==> config.mk <==
export PLATFORM = ihp-sg13g2
export DESIGN_NAME = dm_cache_ctrl_flat
export DESIGN_NICKNAME = d
export VERILOG_FILES = /design/src/rtl/dm_cache_ctrl_if.sv /design/src/rtl/dm_cache_ctrl.sv /design/src/flat_wrapper.sv
export SDC_FILE = /design/constraint.sdc
export NUM_CORES = 1
export LEC_CHECK = 0
export ABC_AREA = 1
export BUFFER_PORTS_ARGS = -buffer_cell sg13g2_buf_4
export CELL_PAD_IN_SITES_DETAIL_PLACEMENT = 1
export CELL_PAD_IN_SITES_GLOBAL_PLACEMENT = 2
export CORE_MARGIN = 20
export CORE_UTILIZATION = 23
export DETAILED_ROUTE_END_ITERATION = 6
export GPL_TIMING_DRIVEN = 0
export PLACE_DENSITY_LB_ADDON = 0.3
export SYNTH_ARGS = -nofsm -noshare
export SYNTH_HDL_FRONTEND = slang
export SYNTH_SLANG_ARGS = --single-unit
export TNS_END_PERCENT = 100
==> constraint.sdc <==
create_clock -name clk -period 3.3 [get_ports clk]
set_input_delay 0.66 -clock clk [delete_from_list [all_inputs] [get_ports clk]]
set_output_delay 0.66 -clock clk [all_outputs]
set_load 0.01 [all_outputs]
==> src/rtl/dm_cache_ctrl_if.sv <==
// Bus bundle for the direct-mapped cache controller.
// It carries the CPU request/response, the tag and data memory ports, and the line memory port.
// The master modport is the controller's view; the slave modport is the environment's view.
interface dm_cache_ctrl_if #(
    parameter int TAG_W   = 18,
    parameter int INDEX_W = 10,
    parameter int LINE_W  = 128
);
    logic               cpu_valid;
    logic               cpu_rw;
    logic [31:0]        cpu_addr;
    logic [31:0]        cpu_wdata;
    logic               cpu_ready;
    logic [31:0]        cpu_rdata;

    logic [INDEX_W-1:0] tag_index;
    logic               tag_we;
    logic [TAG_W+1:0]   tag_wdata;
    logic [TAG_W+1:0]   tag_rdata;

    logic [INDEX_W-1:0] data_index;
    logic               data_we;
    logic [LINE_W-1:0]  data_wdata;
    logic [LINE_W-1:0]  data_rdata;

    logic               mem_valid;
    logic               mem_rw;
    logic [31:0]        mem_addr;
    logic [LINE_W-1:0]  mem_wdata;
    logic               mem_ready;
    logic [LINE_W-1:0]  mem_rdata;

    modport master (
        input  cpu_valid, cpu_rw, cpu_addr, cpu_wdata,
        output cpu_ready, cpu_rdata,
        output tag_index, tag_we, tag_wdata,
        input  tag_rdata,
        output data_index, data_we, data_wdata,
        input  data_rdata,
        output mem_valid, mem_rw, mem_addr, mem_wdata,
        input  mem_ready, mem_rdata
    );

    modport slave (
        output cpu_valid, cpu_rw, cpu_addr, cpu_wdata,
        input  cpu_ready, cpu_rdata,
        input  tag_index, tag_we, tag_wdata,
        output tag_rdata,
        input  data_index, data_we, data_wdata,
        output data_rdata,
        input  mem_valid, mem_rw, mem_addr, mem_wdata,
        output mem_ready, mem_rdata
    );
endinterface

==> src/rtl/dm_cache_ctrl.sv <==
// Blocking controller for a direct-mapped, write-back, write-allocate cache.
// It handles one CPU load or store at a time.
// It performs the tag compare and, on a miss, writes back a dirty line before refilling the line.
// The tag and data memories read asynchronously and commit writes on the rising edge.
module dm_cache_ctrl #(
    parameter int TAG_W   = 18,
    parameter int INDEX_W = 10,
    parameter int LINE_W  = 128
) (
    input  logic            clk,
    input  logic            rst,
    dm_cache_ctrl_if.master bus
);
    localparam logic [1:0] IDLE       = 2'd0;
    localparam logic [1:0] COMPARE    = 2'd1;
    localparam logic [1:0] WRITE_BACK = 2'd2;
    localparam logic [1:0] ALLOCATE   = 2'd3;

    logic [1:0]         state, state_nx;
    logic               req_rw;
    logic [31:2]        req_addr;
    logic [31:0]        req_wdata;

    logic [TAG_W-1:0]   req_tag;
    logic [INDEX_W-1:0] req_index;
    logic [1:0]         req_word;
    logic               ent_valid, ent_dirty;
    logic [TAG_W-1:0]   ent_tag;
    logic               hit;
    logic [LINE_W-1:0]  merged;
    logic [31:0]        hit_word;

    assign req_tag   = req_addr[31 -: TAG_W];
    assign req_index = req_addr[4 +: INDEX_W];
    assign req_word  = req_addr[3:2];

    assign {ent_valid, ent_dirty, ent_tag} = bus.tag_rdata;
    assign hit = (state == COMPARE) && ent_valid && (ent_tag == req_tag);

    // Select the addressed word for a load, and build the line with the store word merged in.
    always_comb begin
        hit_word = bus.data_rdata[{req_word, 5'b0} +: 32];
        merged   = bus.data_rdata;
        merged[{req_word, 5'b0} +: 32] = req_wdata;
    end

    // Next-state logic and all memory-side outputs. Nothing is registered, so reset drops mem_valid at once.
    always_comb begin
        state_nx       = state;
        bus.tag_index  = (state == IDLE) ? '0 : req_index;
        bus.data_index = (state == IDLE) ? '0 : req_index;
        bus.tag_we     = 1'b0;
        bus.tag_wdata  = {1'b1, 1'b1, req_tag};
        bus.data_we    = 1'b0;
        bus.data_wdata = merged;
        bus.mem_valid  = 1'b0;
        bus.mem_rw     = 1'b0;
        bus.mem_addr   = {req_tag, req_index, 4'b0};
        bus.mem_wdata  = bus.data_rdata;
        case (state)
            IDLE: begin
                if (bus.cpu_valid) state_nx = COMPARE;
            end
            COMPARE: begin
                if (hit) begin
                    // A store hit writes in place and marks the line dirty.
                    bus.tag_we  = req_rw;
                    bus.data_we = req_rw;
                    state_nx    = IDLE;
                end else if (ent_valid && ent_dirty) begin
                    state_nx = WRITE_BACK;
                end else begin
                    state_nx = ALLOCATE;
                end
            end
            WRITE_BACK: begin
                // The victim address comes from the stored tag. It stays stable because nothing writes during the wait.
                bus.mem_valid = 1'b1;
                bus.mem_rw    = 1'b1;
                bus.mem_addr  = {ent_tag, req_index, 4'b0};
                if (bus.mem_ready) state_nx = ALLOCATE;
            end
            ALLOCATE: begin
                bus.mem_valid = 1'b1;
                if (bus.mem_ready) begin
                    // Install a clean line. COMPARE then hits, and a store is merged on that hit.
                    bus.tag_we     = 1'b1;
                    bus.tag_wdata  = {1'b1, 1'b0, req_tag};
                    bus.data_we    = 1'b1;
                    bus.data_wdata = bus.mem_rdata;
                    state_nx       = COMPARE;
                end
            end
            default: state_nx = IDLE;
        endcase
    end

    // State register. Reset abandons any request in flight.
    always_ff @(posedge clk or posedge rst) begin
        if (rst) state <= IDLE;
        else     state <= state_nx;
    end

    // Latch the CPU request. This happens only when IDLE accepts a new request.
    always_ff @(posedge clk or posedge rst) begin
        if (rst) begin
            req_rw    <= 1'b0;
            req_addr  <= '0;
            req_wdata <= '0;
        end else if (state == IDLE && bus.cpu_valid) begin
            req_rw    <= bus.cpu_rw;
            req_addr  <= bus.cpu_addr[31:2];
            req_wdata <= bus.cpu_wdata;
        end
    end

    // Completion response. cpu_ready pulses for the cycle after the COMPARE hit.
    always_ff @(posedge clk or posedge rst) begin
        if (rst) begin
            bus.cpu_ready <= 1'b0;
            bus.cpu_rdata <= '0;
        end else begin
            bus.cpu_ready <= hit;
            if (hit) bus.cpu_rdata <= req_rw ? 32'h0 : hit_word;
        end
    end
endmodule

==> src/flat_wrapper.sv <==
// flat-port wrapper written by rule: the top's interface ports become plain ports
module dm_cache_ctrl_flat 
#(
    parameter int TAG_W   = 18,
    parameter int INDEX_W = 10,
    parameter int LINE_W  = 128
)
  (clk, rst, bus_cpu_valid, bus_cpu_rw, bus_cpu_addr, bus_cpu_wdata, bus_cpu_ready, bus_cpu_rdata, bus_tag_index, bus_tag_we, bus_tag_wdata, bus_tag_rdata, bus_data_index, bus_data_we, bus_data_wdata, bus_data_rdata, bus_mem_valid, bus_mem_rw, bus_mem_addr, bus_mem_wdata, bus_mem_ready, bus_mem_rdata);
  dm_cache_ctrl_if #(.TAG_W(TAG_W), .INDEX_W(INDEX_W), .LINE_W(LINE_W)) bus_i ();
  input  logic clk;
  input  logic rst;
  input wire logic [$bits(bus_i.cpu_valid)-1:0] bus_cpu_valid;
  input wire logic [$bits(bus_i.cpu_rw)-1:0] bus_cpu_rw;
  input wire logic [$bits(bus_i.cpu_addr)-1:0] bus_cpu_addr;
  input wire logic [$bits(bus_i.cpu_wdata)-1:0] bus_cpu_wdata;
  output wire logic [$bits(bus_i.cpu_ready)-1:0] bus_cpu_ready;
  output wire logic [$bits(bus_i.cpu_rdata)-1:0] bus_cpu_rdata;
  output wire logic [$bits(bus_i.tag_index)-1:0] bus_tag_index;
  output wire logic [$bits(bus_i.tag_we)-1:0] bus_tag_we;
  output wire logic [$bits(bus_i.tag_wdata)-1:0] bus_tag_wdata;
  input wire logic [$bits(bus_i.tag_rdata)-1:0] bus_tag_rdata;
  output wire logic [$bits(bus_i.data_index)-1:0] bus_data_index;
  output wire logic [$bits(bus_i.data_we)-1:0] bus_data_we;
  output wire logic [$bits(bus_i.data_wdata)-1:0] bus_data_wdata;
  input wire logic [$bits(bus_i.data_rdata)-1:0] bus_data_rdata;
  output wire logic [$bits(bus_i.mem_valid)-1:0] bus_mem_valid;
  output wire logic [$bits(bus_i.mem_rw)-1:0] bus_mem_rw;
  output wire logic [$bits(bus_i.mem_addr)-1:0] bus_mem_addr;
  output wire logic [$bits(bus_i.mem_wdata)-1:0] bus_mem_wdata;
  input wire logic [$bits(bus_i.mem_ready)-1:0] bus_mem_ready;
  input wire logic [$bits(bus_i.mem_rdata)-1:0] bus_mem_rdata;
  assign bus_i.cpu_valid = bus_cpu_valid;
  assign bus_i.cpu_rw = bus_cpu_rw;
  assign bus_i.cpu_addr = bus_cpu_addr;
  assign bus_i.cpu_wdata = bus_cpu_wdata;
  assign bus_cpu_ready = bus_i.cpu_ready;
  assign bus_cpu_rdata = bus_i.cpu_rdata;
  assign bus_tag_index = bus_i.tag_index;
  assign bus_tag_we = bus_i.tag_we;
  assign bus_tag_wdata = bus_i.tag_wdata;
  assign bus_i.tag_rdata = bus_tag_rdata;
  assign bus_data_index = bus_i.data_index;
  assign bus_data_we = bus_i.data_we;
  assign bus_data_wdata = bus_i.data_wdata;
  assign bus_i.data_rdata = bus_data_rdata;
  assign bus_mem_valid = bus_i.mem_valid;
  assign bus_mem_rw = bus_i.mem_rw;
  assign bus_mem_addr = bus_i.mem_addr;
  assign bus_mem_wdata = bus_i.mem_wdata;
  assign bus_i.mem_ready = bus_mem_ready;
  assign bus_i.mem_rdata = bus_mem_rdata;
  dm_cache_ctrl #(.TAG_W(TAG_W), .INDEX_W(INDEX_W), .LINE_W(LINE_W)) u_core (.clk(clk), .rst(rst), .bus(bus_i));
endmodule
# After elaboration in Yosys (flattened, before gate mapping)
# Cells that the tools add are included.
dict set report op_classes {
  addsub 1
  mul 0
  div 0
  n_lt_le_gt_ge 0
  n_eq_ne 7
  n_shift 3
  muxes 19
  bitwise_logic 0
  reduce_logical 7
}
# op count
set op_table {}
lappend op_table {{$mux W128} 2}
lappend op_table {{$bwmux W128} 1}
lappend op_table {{$shift A32 B9 Y128 const A} 1}
lappend op_table {{$shiftx A128 B8 Y32} 1}
lappend op_table {{$shiftx A32 B9 Y128} 1}
lappend op_table {{$mux W32} 2}
lappend op_table {{$mux W20} 1}
lappend op_table {{$mux W19} 1}
lappend op_table {{$eq A18 B18 Y1} 1}
lappend op_table {{$mux W10} 1}
lappend op_table {{$neg A7 Y9} 1}
lappend op_table {{$mux W2} 4}
lappend op_table {{$pmux W2 S4} 1}
lappend op_table {{$ne A2 B2 Y1 const B} 3}
lappend op_table {{$mux W1} 5}
lappend op_table {{$eq A2 B2 Y1 const B} 2}
lappend op_table {{$logic_and A1 B1 Y1} 4}
lappend op_table {{$reduce_and A3 Y1} 1}
lappend op_table {{$eq A2 B1 Y1 const B} 1}
lappend op_table {{$logic_not A2 Y1} 1}
lappend op_table {{$pmux W1 S2} 1}
lappend op_table {{$reduce_or A2 Y1} 1}
dict set report word_totals {
  ff_bits 98
  latch_bits 0
  mem_bits_rw 0
  rom_bits 0
  input_bits 345
  out_inout_bits 365
  elab_cells 43
  mem_count 0
}

# Longest topological paths before layout
# Gate-level depths: netlist of the first run.
dict set report depth {
  depth_word 5
  ltp_mapped 11
  depth_no_buf 10
}

# Worst setup path after synthesis of the first run
# Ideal clock, no wire load.
dict set report synth_timing {
  path_type {input-to-output}
  start {input port bus_tag_rdata[15]}
  end {output port bus_tag_we}
  t_arrival_ps 1415
  required_time_ps 2640
  slack_ps 1225
  path_stages 10
  n_path_buf 3
  cell_sequence {xnor2_1 > nand2_2 > nor2_2 > nand2_2 > nor2_2 > buf_8 > buf_2 > nand3_1 > nand2_1 > buf_1}
}
dict set report synth_between {
  elab_chain_len 4
}
# element line
set synth_rtl {}
lappend synth_rtl {{from (decl)} flat_wrapper.sv:21} ;# input wire logic [$bits(bus_i.tag_rdata)-1:0] bus_tag_rdata;
lappend synth_rtl {{$eq A18 B18 Y1} dm_cache_ctrl.sv:38} ;# assign hit = (state == COMPARE) && ent_valid && (ent_tag == req_tag);
lappend synth_rtl {{$logic_and A1 B1 Y1} dm_cache_ctrl.sv:38}
lappend synth_rtl {{$mux W1} -}
lappend synth_rtl {{$pmux W1 S2} -}
lappend synth_rtl {{to (decl)} flat_wrapper.sv:19} ;# output wire logic [$bits(bus_i.tag_we)-1:0] bus_tag_we;
# No other way between the ends.

# Worst setup path in the final report of the first run
dict set report layout_timing {
  start {register u_core.req_addr[3] (netlist name)}
  end {output port bus_data_wdata[110]}
}
dict set report layout_between {
  elab_chain_len 5
  word_cells_on_any_way 6
  classes_between {add/sub: 1; shift: 2; mux: 3}
}
# element line
set layout_rtl {}
lappend layout_rtl {{from (decl)} dm_cache_ctrl.sv:21} ;# logic [31:2] req_addr;
lappend layout_rtl {{from (signal assigned)} dm_cache_ctrl.sv:112} ;# req_addr <= bus.cpu_addr[31:2];
lappend layout_rtl {{$neg A7 Y9 (*)} dm_cache_ctrl.sv:44} ;# merged[{req_word, 5'b0} +: 32] = req_wdata;
lappend layout_rtl {{$shiftx A32 B9 Y128 / $shift A32 B9 Y128 (equally long branches)} dm_cache_ctrl.sv:44}
lappend layout_rtl {{$bwmux W128 (*)} dm_cache_ctrl.sv:44}
lappend layout_rtl {{$mux W128} dm_cache_ctrl.sv:85} ;# if (bus.mem_ready) begin
lappend layout_rtl {{$mux W128 (*)} dm_cache_ctrl.sv:60} ;# case (state)
lappend layout_rtl {{to (decl)} flat_wrapper.sv:24} ;# output wire logic [$bits(bus_i.data_wdata)-1:0] bus_data_wdata;
# Mark *: on every way between the ends. The rest lies on a longest branch, timed or not.

==> qor.txt, run 1 <==
Final Routed Wirelength: 97.8 mm
# clock sinks: 98
synthesized cell area: 15700 um^2
Metal3 usage: 23.0%
worst r2r src: u_core.req_addr[3]$_DFFE_PP0P_
gpl congestion: 0.601
GRT Max-Usage Layer: Metal2
Final HPWL DP: 86.7 mm
worst path required time: 2.64 ns
fin. max-slew vios: 0
count leader, synth: buf_1
fillers: 4984
Metal2 global-route usage: 32.5%
final antenna-violating net count: 0
core area: 67000 um^2
DP Area: 26700 um^2
Remaining Overflow, GRT: 0
clk root buf: buf_8
Seq/Total Area, Yosys: 30.6%
Bufs and invs on worst path: 8
routed len/inst: 44.8 um
GRT Util Overall: 13.7%
Chip Height: 301 um
peak fanout along the critical path: 8
Synth cell types: 26
first-pass GRT wire length: 129 mm
H-tree levels: 4
Synth top cells by count: 212 x buf_1, 200 x a21oi_1, 193 x a22oi_1, 174 x inv_1, 154 x nand2_1
Clock Latency Late Sink: 0.32 ns
largest net degree at the start of global routing: 17
clk_skew: 0.00494 ns
Layout area overhead: 75.5%
share of post-route cells with drive strength above 1: 39.0%
final period utilization: 92.9%
Metal4 Track Usage GR: 0%
fin nets: 2514
Via density: 5.81
final setup margin: 0.234 ns
reg-to-reg slack, setup: 1.38 ns
max-fanout violation count: 1
leading area contributor after synthesis: dfrbpq_1
Top delay family on crit path: buffers and inverters
RR Endpoint: u_core.bus.cpu_rdata[7]$_DFFE_PP0P_
fmax: 326 MHz
antenna cells: 0
post-cts sizing count: 0
critical path startpoint category: flip-flop
multi-input logic area: 7710 um^2
P per Cell Area: 336 nW/um^2
Ys Warns: 1
Setup Viol. Count Final: 0
vias in the first global route: 13300
number of cells on the critical path: 11
DR DRC count: 0
register area: 4800 um^2
Slew HR: 82.7%
setup bufs post-CTS: 0
io pins: 710
Yosys top cell area share: 30.6%
synth top area cells: dfrbpq_1 31%, a22oi_1 13%, a21oi_1 12%, buf_1 9.8%, nand2_1 7.1%
Yosys reg bits: 98
Power Total: 9240 uW
worst setup path class: flip-flop to output port
Critical-path top delay cell: buf_1
Clock Path Buffers: 2
min Tclk post-route: 3.07 ns
FP Rows: 68
first drt pass iteration count: 5
Critical Path End Type: output port
failing checks: fanout limit
die width: 301 um
Starting DRT DRC Count: 827
Starting Density: 23.4%
Worst-path clk slew: 0.03 ns
Via Count: 12700
TritonCTS Buffers: 17
Pleak: 2.51 uW
Hold Crit Class: flip-flop to flip-flop
IO Port Bufs: 702
Max-Cap Viols: 0
worst slew pin tran: 0.433 ns
Post-synth top flop: dfrbpq_1
finished layout cell area: 27500 um^2
worst vdd rail ir drop: 5.96 mV
Critical Path Start: u_core.req_addr[3]$_DFFE_PP0P_
crit path DAT: 2.41 ns
WHS: 0.293 ns
crit path capture: bus_data_wdata[110]
Mapped Cells: 1334
status: finished with violations
TritonCTS clock tree: done
# Taps: 0
synthesized area per cell: 11.8 um^2
pre-CTS WS: 0.464 ns
cells along the critical path: nand2_1 -> buf_2 -> inv_2 -> buf_1 -> buf_2 -> buf_1 -> buf_2 -> buf_1 -> a21oi_1 -> a22oi_1 -> buf_4
slowest stage delay, CP: 0.31 ns
R2R depth: 10
initial antenna violation count: 0
RSZ-0062 raised after global routing: no
die area: 90700 um^2
Post-CTS Hold Buffers: 0
final hold violation count: 0
logic make-up after synthesis:
group,count (synthesis),synth area share (%)
compound gates,397,25.2
xor+xnor,20,1.85
buf+inv,449,20.2
flops,98,30.6
mux,42,4.86
other cells,2,0.0926
simple gates,326,17.2
state kept, by name, indices dropped and copies added (netlist names):
signal / count
u_core.req_rw: 1
u_core.req_wdata: 32
u_core.bus.cpu_rdata: 32
u_core.req_addr: 30
u_core.bus.cpu_ready: 1
u_core.state: 2
worst register-to-register path, stage delays in order, from the launching register on:
cell and delay, ns:
dfrbpq_1 0.20, nand2_1 0.06, buf_2 0.16, inv_2 0.11
buf_1 0.31, buf_2 0.23, buf_1 0.24, a22oi_1 0.13
a21oi_1 0.14, nand3_1 0.15, nand2_2 0.06
power by group:
part / internal (uW) / total, uW / switching [uW]
sequential: 2090 / 2390 / 297
clock: 741 / 1170 / 424
combinational: 2580 / 5680 / 3110
total: 5410 / 9240 / 3830
worst min path at each step:
stage,start,endpoint,slack [ns],cells after the start
finish,u_core.bus.cpu_rdata[10]$_DFFE_PP0P_,u_core.bus.cpu_rdata[10]$_DFFE_PP0P_,0.29,2
global route,u_core.bus.cpu_rdata[18]$_DFFE_PP0P_,u_core.bus.cpu_rdata[18]$_DFFE_PP0P_,0.31,2
CTS,u_core.bus.cpu_rdata[10]$_DFFE_PP0P_,u_core.bus.cpu_rdata[10]$_DFFE_PP0P_,0.29,2
detailed placement,u_core.bus.cpu_rdata[27]$_DFFE_PP0P_,u_core.bus.cpu_rdata[27]$_DFFE_PP0P_,0.28,2
global placement,u_core.bus.cpu_rdata[20]$_DFFE_PP0P_,u_core.bus.cpu_rdata[20]$_DFFE_PP0P_,0.28,2
floorplan,u_core.req_addr[10]$_DFFE_PP0P_,u_core.req_addr[10]$_DFFE_PP0P_,0.28,2
routing by layer:
metal / share of wire [%] / wire length (um)
Metal2: 50 / 48700
Metal5: 0.11 / 111
Metal3: 47 / 46100
Metal4: 2.9 / 2830
cells in the final DEF, fill, tap and decap left out:
cell | synthesis | routed
a21oi_1 | 200 | 200
buf_16 | 0 | 16
dfrbpq_1 | 98 | 98
xnor2_1 | 15 | 15
inv_2 | 4 | 4
nand2b_1 | 2 | 2
a22oi_1 | 193 | 193
nor2b_2 | 1 | 1
buf_8 | 6 | 7
nand2_2 | 64 | 64
nor2_2 | 3 | 3
a21oi_2 | 1 | 1
nor2b_1 | 2 | 2
tielo | 1 | 4
buf_4 | 5 | 707
nand3_1 | 36 | 36
mux2_1 | 42 | 42
nand4_1 | 2 | 2
nor3_1 | 1 | 1
nor2_1 | 61 | 61
nand2_1 | 154 | 154
buf_1 | 212 | 323
buf_2 | 48 | 48
tiehi | 1 | 1
xor2_1 | 5 | 5
inv_1 | 174 | 188
o21ai_1 | 3 | 3
layout make-up:
cell class,instances,share of cell area [%]
plain buffers,271,7.95
clock buffers,17,2.72
clock inverters,14,0.277
inverters,178,3.55
multi-input cells,785,28.0
flip-flops and latches,98,17.4
tie cells,5,0.132
repair buffers,813,39.9
stage by stage:
step | cells | TNS, ns | utilization [%]
3_3_place_gp | 2039 | -20.57 | 38.7
2_1_floorplan | 1337 | 0 | -
4_1_cts | 2181 | 0 | 41.1
5_1_grt | 2181 | 0 | 41.1
3_5_place_dp | 2150 | 0 | 39.9
6_report | 2181 | 0 | 41.1
(Power assumes the default switching activity.)
==> run 2: changes to the inputs <==
Settings changed: PLACE_DENSITY set to 0.93, PLACE_DENSITY_LB_ADDON 0.3 to unset.
==> qor.txt, run 2 (same netlist as run 1, synthesis figures left out) <==
share of post-route cells with drive strength above 1: 39.0% (about the same)
Final HPWL DP: 87.3 mm (+0.65%)
worst slew pin tran: 0.400 ns (-0.0331 ns)
post-route Metal2 wirelength: 48.7 mm (about the same)
number of cells on the critical path: 11 (unchanged)
# clock sinks: 98 (unchanged)
IO Port Bufs: 702 (unchanged)
Layout area overhead: 75.5% (about the same)
TritonCTS clock tree: done
reg-to-reg slack, setup: 1.35 ns (-0.03 ns)
fmax: 323 MHz (-1.1%)
Slew HR: 84.1% (+1.3 points)
initial antenna violation count: 0 (unchanged)
P per Cell Area: 339 nW/um^2 (+0.96%)
setup bufs post-CTS: 0 (unchanged)
fin nets: 2513 (-0.040%)
peak fanout along the critical path: 8 (unchanged)
Max-Cap Viols: 0 (unchanged)
Critical Path Start: u_core.req_addr[3]$_DFFE_PP0P_
top flop regs: u_core.bus.cpu_rdata (32), u_core.req_wdata (32), u_core.req_addr (30)
final hold violation count: 0 (unchanged)
WHS: 0.290 ns (-0.00283 ns)
finished layout cell area: 27500 um^2 (about the same)
min Tclk post-route: 3.10 ns (+0.0336 ns)
post-cts sizing count: 0 (unchanged)
FP Rows: 68 (unchanged)
Setup Viol. Count Final: 0 (unchanged)
crit path DAT: 2.44 ns (+0.03 ns)
Starting DRT DRC Count: 913 (+10%)
clk_skew: 0.00818 ns (+0.00324 ns)
R2R depth: 10 (unchanged)
Via Count: 12600 (-0.28%)
die area: 90700 um^2 (unchanged)
Final Routed Wirelength: 98.8 mm (+1.0%)
Metal3 Wirelength: 46.8 mm (+1.5%)
first-pass GRT wire length: 130 mm (+0.66%)
Pleak: 2.49 uW (-0.60%)
HP Start: u_core.bus.cpu_rdata[25]$_DFFE_PP0P_
core area: 67000 um^2 (unchanged)
Top delay family on crit path: buffers and inverters
Power Total: 9330 uW (+0.93%)
Critical-path top delay cell: buf_1
DP Area: 26700 um^2 (about the same)
routed len/inst: 45.3 um (+1.1%)
worst vdd rail ir drop: 7.71 mV (+29%)
worst r2r src: u_core.req_addr[3]$_DFFE_PP0P_
Setup TNS: 0 ns (unchanged)
final period utilization: 93.9% (+1.0 points)
RSZ-0062 raised after global routing: no
DR WL Metal4: 3.02 mm (+6.5%)
fin. max-slew vios: 0 (unchanged)
hold path cells: 2 (unchanged)
final setup margin: 0.200 ns (-0.0336 ns)
TritonCTS Buffers: 17 (unchanged)
Worst-path clk slew: 0.03 ns (about the same)
Critical Path End Type: output port
die width: 301 um (unchanged)
most frequent cells in the layout: 707 x buf_4, 322 x buf_1, 200 x a21oi_1
Bufs and invs on worst path: 8 (unchanged)
RR Endpoint: u_core.bus.cpu_rdata[8]$_DFFE_PP0P_
slowest stage delay, CP: 0.31 ns (about the same)
worst setup path class: flip-flop to output port
Post-CTS Hold Buffers: 0 (unchanged)
worst path required time: 2.64 ns (about the same)
max-fanout violation count: 1 (unchanged)
Chip Height: 301 um (unchanged)
GRT Util Overall: 13.8% (+0.16 points)
leading cell type in the layout, fill and taps excluded: buf_4
H-tree levels: 4 (unchanged)
Via density: 5.80 (-0.23%)
DR DRC count: 0 (unchanged)
final antenna-violating net count: 0 (unchanged)
antenna cells: 0 (unchanged)
failing checks: fanout limit
vias in the first global route: 13300 (+0.083%)
Clock Latency Late Sink: 0.32 ns (about the same)
io pins: 710 (unchanged)
crit path capture: bus_data_wdata[115]
cells along the critical path: nand2_1 -> buf_2 -> inv_2 -> buf_1 -> buf_2 -> buf_1 -> buf_2 -> buf_1 -> a21oi_1 -> a22oi_1 -> buf_4
status: finished with violations
first drt pass iteration count: 5 (unchanged)
critical path startpoint category: flip-flop
Clock Path Buffers: 2 (unchanged)
# Taps: 0 (unchanged)
Starting Density: 23.4% (unchanged)
Hold Crit Class: flip-flop to flip-flop
clk root buf: buf_8
pre-CTS WS: 0.310 ns (-0.154 ns)
largest net degree at the start of global routing: 17 (unchanged)
gpl congestion: 0.645 (+7.3%)
Remaining Overflow, GRT: 0 (unchanged)
[run 2: cell types whose count changed in the layout (fill, tap and decap cells not counted)]
cell	before	now
buf_1	323	322
[run 2: power breakdown]
group          switching, uW  internal (uW)
Combinational           3150           2580
Sequential               328           2090
Clock                    432            741
[run 2: worst reg2reg max path: cells and delay by family (launching register included)]
family          cells  stage delay (ns)
buf+inv             5             1.02
compound gates      2             0.32
simple gates        3             0.29
flops               1             0.21
[run 2: final cells by class]
cell class / count / area (um^2)
fillers: 5020 / 39500
repair buffers: 812 / 11000
tie cells: 5 / 36.3
multi-input cells: 785 / 7710
flip-flops and latches: 98 / 4800
clock buffers: 17 / 749
clock inverters: 14 / 76.2
inverters: 178 / 976
plain buffers: 271 / 2190
[run 2: worst min path at each step]
stage                                                end  slack [ns]
finish              u_core.bus.cpu_rdata[25]$_DFFE_PP0P_        0.29
global route        u_core.bus.cpu_rdata[18]$_DFFE_PP0P_        0.31
CTS                 u_core.bus.cpu_rdata[17]$_DFFE_PP0P_        0.29
detailed placement  u_core.bus.cpu_rdata[17]$_DFFE_PP0P_        0.28
global placement    u_core.bus.cpu_rdata[15]$_DFFE_PP0P_        0.28
floorplan                u_core.req_addr[10]$_DFFE_PP0P_        0.28
[run 2: through the flow]
step	std cells	utilization, %
3_3_place_gp	2039	38.7
2_1_floorplan	1337	-
4_1_cts	2180	41.1
6_report	2180	41.1
3_5_place_dp	2149	39.8
5_1_grt	2180	41.1
[run 2: layer usage]
metal   global-route usage, %  vias up  part of all wire [%]
Metal3                   23.6      391                    47
Metal5                      0        -                  0.27
Metal1                      -     6042                     -
Metal4                  0.104       27                   3.1
Metal2                   32.4     6186                    49
==> run 3: changes to the inputs <==
Settings changed: CTS_BUF_LIST set to sg13g2_buf_16.
==> qor.txt, run 3 (same netlist as run 1, synthesis figures left out) <==
status: finished with violations
failing checks: fanout limit
Clock Path Buffers: 2 (unchanged)
Layout Cells excl Fill: 2180 (unchanged)
min Tclk post-route: 3.04 ns (-0.0623 ns)
crit path DAT: 2.38 ns (-0.06 ns)
hold path cells: 2 (unchanged)
GRT Util Overall: 13.8% (about the same)
# Taps: 0 (unchanged)
Via Count: 12700 (+0.44%)
clk_skew: 0.00832 ns (+0.000143 ns)
cells along the critical path: nand2_1 -> buf_2 -> inv_2 -> buf_1 -> buf_2 -> buf_1 -> buf_2 -> buf_1 -> a21oi_1 -> a22oi_1 -> buf_4
RR Endpoint: u_core.bus.cpu_rdata[8]$_DFFE_PP0P_
Clock Latency Late Sink: 0.23 ns (-0.09 ns)
DR DRC count: 0 (unchanged)
Via density: 5.83 (+0.44%)
Setup Viol. Count Final: 0 (unchanged)
finished layout cell area: 27500 um^2 (about the same)
setup bufs post-CTS: 0 (unchanged)
combinational group share of total power: 61.3% (about the same)
largest net degree at the start of global routing: 17 (unchanged)
Pleak: 2.49 uW (about the same)
Slew HR: 82.6% (-1.4 points)
pre-CTS WS: 0.310 ns (unchanged)
initial antenna violation count: 0 (unchanged)
die width: 301 um (unchanged)
share of post-route cells with drive strength above 1: 39.0% (unchanged)
multi-input logic area: 7710 um^2 (unchanged)
Critical Path Start: u_core.req_addr[3]$_DFFE_PP0P_
Seq pwr share: 25.9% (about the same)
Layout area overhead: 75.6% (about the same)
clock power share: 12.8% (+0.2 points)
first-pass GRT wire length: 130 mm (unchanged)
peak fanout along the critical path: 8 (unchanged)
post-cts sizing count: 0 (unchanged)
Starting Density: 23.4% (unchanged)
fillers: 5018 (-0.040%)
worst r2r src: u_core.req_addr[3]$_DFFE_PP0P_
final hold violation count: 0 (unchanged)
critical path startpoint category: flip-flop
fin. max-slew vios: 0 (unchanged)
Psw: 3910 uW (about the same)
worst path required time: 2.64 ns (about the same)
fmax: 329 MHz (+2.0%)
final setup margin: 0.262 ns (+0.0623 ns)
Setup TNS: 0 ns (unchanged)
TritonCTS clock tree: done
reg-to-reg slack, setup: 1.32 ns (-0.03 ns)
final period utilization: 92.1% (-1.9 points)
FP Rows: 68 (unchanged)
leading cell type in the layout, fill and taps excluded: buf_4
TritonCTS Buffers: 17 (unchanged)
antenna cells: 0 (unchanged)
routed len/inst: 45.3 um (about the same)
HP Start: u_core.bus.cpu_rdata[25]$_DFFE_PP0P_
io pins: 710 (unchanged)
IO Port Bufs: 702 (unchanged)
die area: 90700 um^2 (unchanged)
Chip Height: 301 um (unchanged)
core area: 67000 um^2 (unchanged)
register area: 4800 um^2 (unchanged)
final antenna-violating net count: 0 (unchanged)
Remaining Overflow, GRT: 0 (unchanged)
worst vdd rail ir drop: 7.67 mV (-0.52%)
P per Cell Area: 339 nW/um^2 (about the same)
Hold Crit Class: flip-flop to flip-flop
sw frac: 41.8% (-0.096 points)
P_int: 5430 uW (+0.32%)
gpl congestion: 0.645 (unchanged)
Cells after DPL: 2149 (unchanged)
Worst-path clk slew: 0.03 ns (about the same)
Critical-path top delay cell: buf_1
clk root buf: buf_16
Post-CTS Hold Buffers: 0 (unchanged)
Starting DRT DRC Count: 921 (+0.88%)
DP Area: 26700 um^2 (unchanged)
top flop regs: u_core.bus.cpu_rdata (32), u_core.req_wdata (32), u_core.req_addr (30)
Critical Path End Type: output port
RSZ-0062 raised after global routing: no
slowest stage delay, CP: 0.32 ns (about the same)
R2R depth: 10 (unchanged)
# clock sinks: 98 (unchanged)
vias in the first global route: 13300 (+0.015%)
Bufs and invs on worst path: 8 (unchanged)
worst slew pin tran: 0.435 ns (+0.0352 ns)
Top delay family on crit path: buffers and inverters
fin nets: 2513 (unchanged)
crit path capture: bus_data_wdata[124]
first drt pass iteration count: 5 (unchanged)
number of cells on the critical path: 11 (unchanged)
max-fanout violation count: 1 (unchanged)
worst setup path class: flip-flop to output port
Core Util, Final: 41.1% (about the same)
Max-Cap Viols: 0 (unchanged)
most frequent cells in the layout: 707 x buf_4, 322 x buf_1, 200 x a21oi_1
Final HPWL DP: 87.3 mm (unchanged)
Final Routed Wirelength: 98.8 mm (about the same)
H-tree levels: 4 (unchanged)
==> run 3: how the worst min path moves through the flow <==
stage	end	slack, ns
floorplan	u_core.req_addr[10]$_DFFE_PP0P_	0.28
global route	u_core.bus.cpu_rdata[18]$_DFFE_PP0P_	0.31
global placement	u_core.bus.cpu_rdata[15]$_DFFE_PP0P_	0.28
detailed placement	u_core.bus.cpu_rdata[17]$_DFFE_PP0P_	0.28
finish	u_core.bus.cpu_rdata[25]$_DFFE_PP0P_	0.29
CTS	u_core.bus.cpu_rdata[17]$_DFFE_PP0P_	0.29
==> run 3: layout make-up <==
| type | instances | area share [%] |
|---|---|---|
| Clock buffer | 17 | 2.80 |
| Multi-Input combinational cell | 785 | 28.0 |
| Tie cell | 5 | 0.132 |
| Sequential cell | 98 | 17.4 |
| Inverter | 178 | 3.54 |
| Buffer | 271 | 7.94 |
| Timing Repair Buffer | 812 | 39.9 |
| Clock inverter | 14 | 0.277 |
==> run 3: worst min-delay path, stage by stage, from the launching register on <==
cell	delay [ns]
dfrbpq_1	0.18
nand2_2	0.04
nand2_2	0.03
==> run 3: per-layer routing <==
layer | up-vias | GRT usage [%] | wire length, um
Metal5 | - | 0 | 270
Metal4 | 28 | 0.104 | 3070
Metal3 | 393 | 23.6 | 46800
Metal2 | 6239 | 32.4 | 48700
Metal1 | 6042 | - | -
==> run 3: power by group through the flow <==
stage                     clock network, uW  logic, uW  registers (uW)
after global placement                    0       5360            2430
after CTS                              1210       5700            2410
after detailed placement                  0       5670            2430
after global routing                   1250       6110            2450
after floorplan                           0       2280            2290
final                                  1190       5730            2420
==> run 3: stage by stage <==
step / power [uW] / hold slack [ns]
finish: 9340 / 0.289
global route: 9810 / 0.306
floorplan: 4570 / 0.277
CTS: 9320 / 0.291
global placement: 7790 / 0.281
detailed placement: 8100 / 0.283
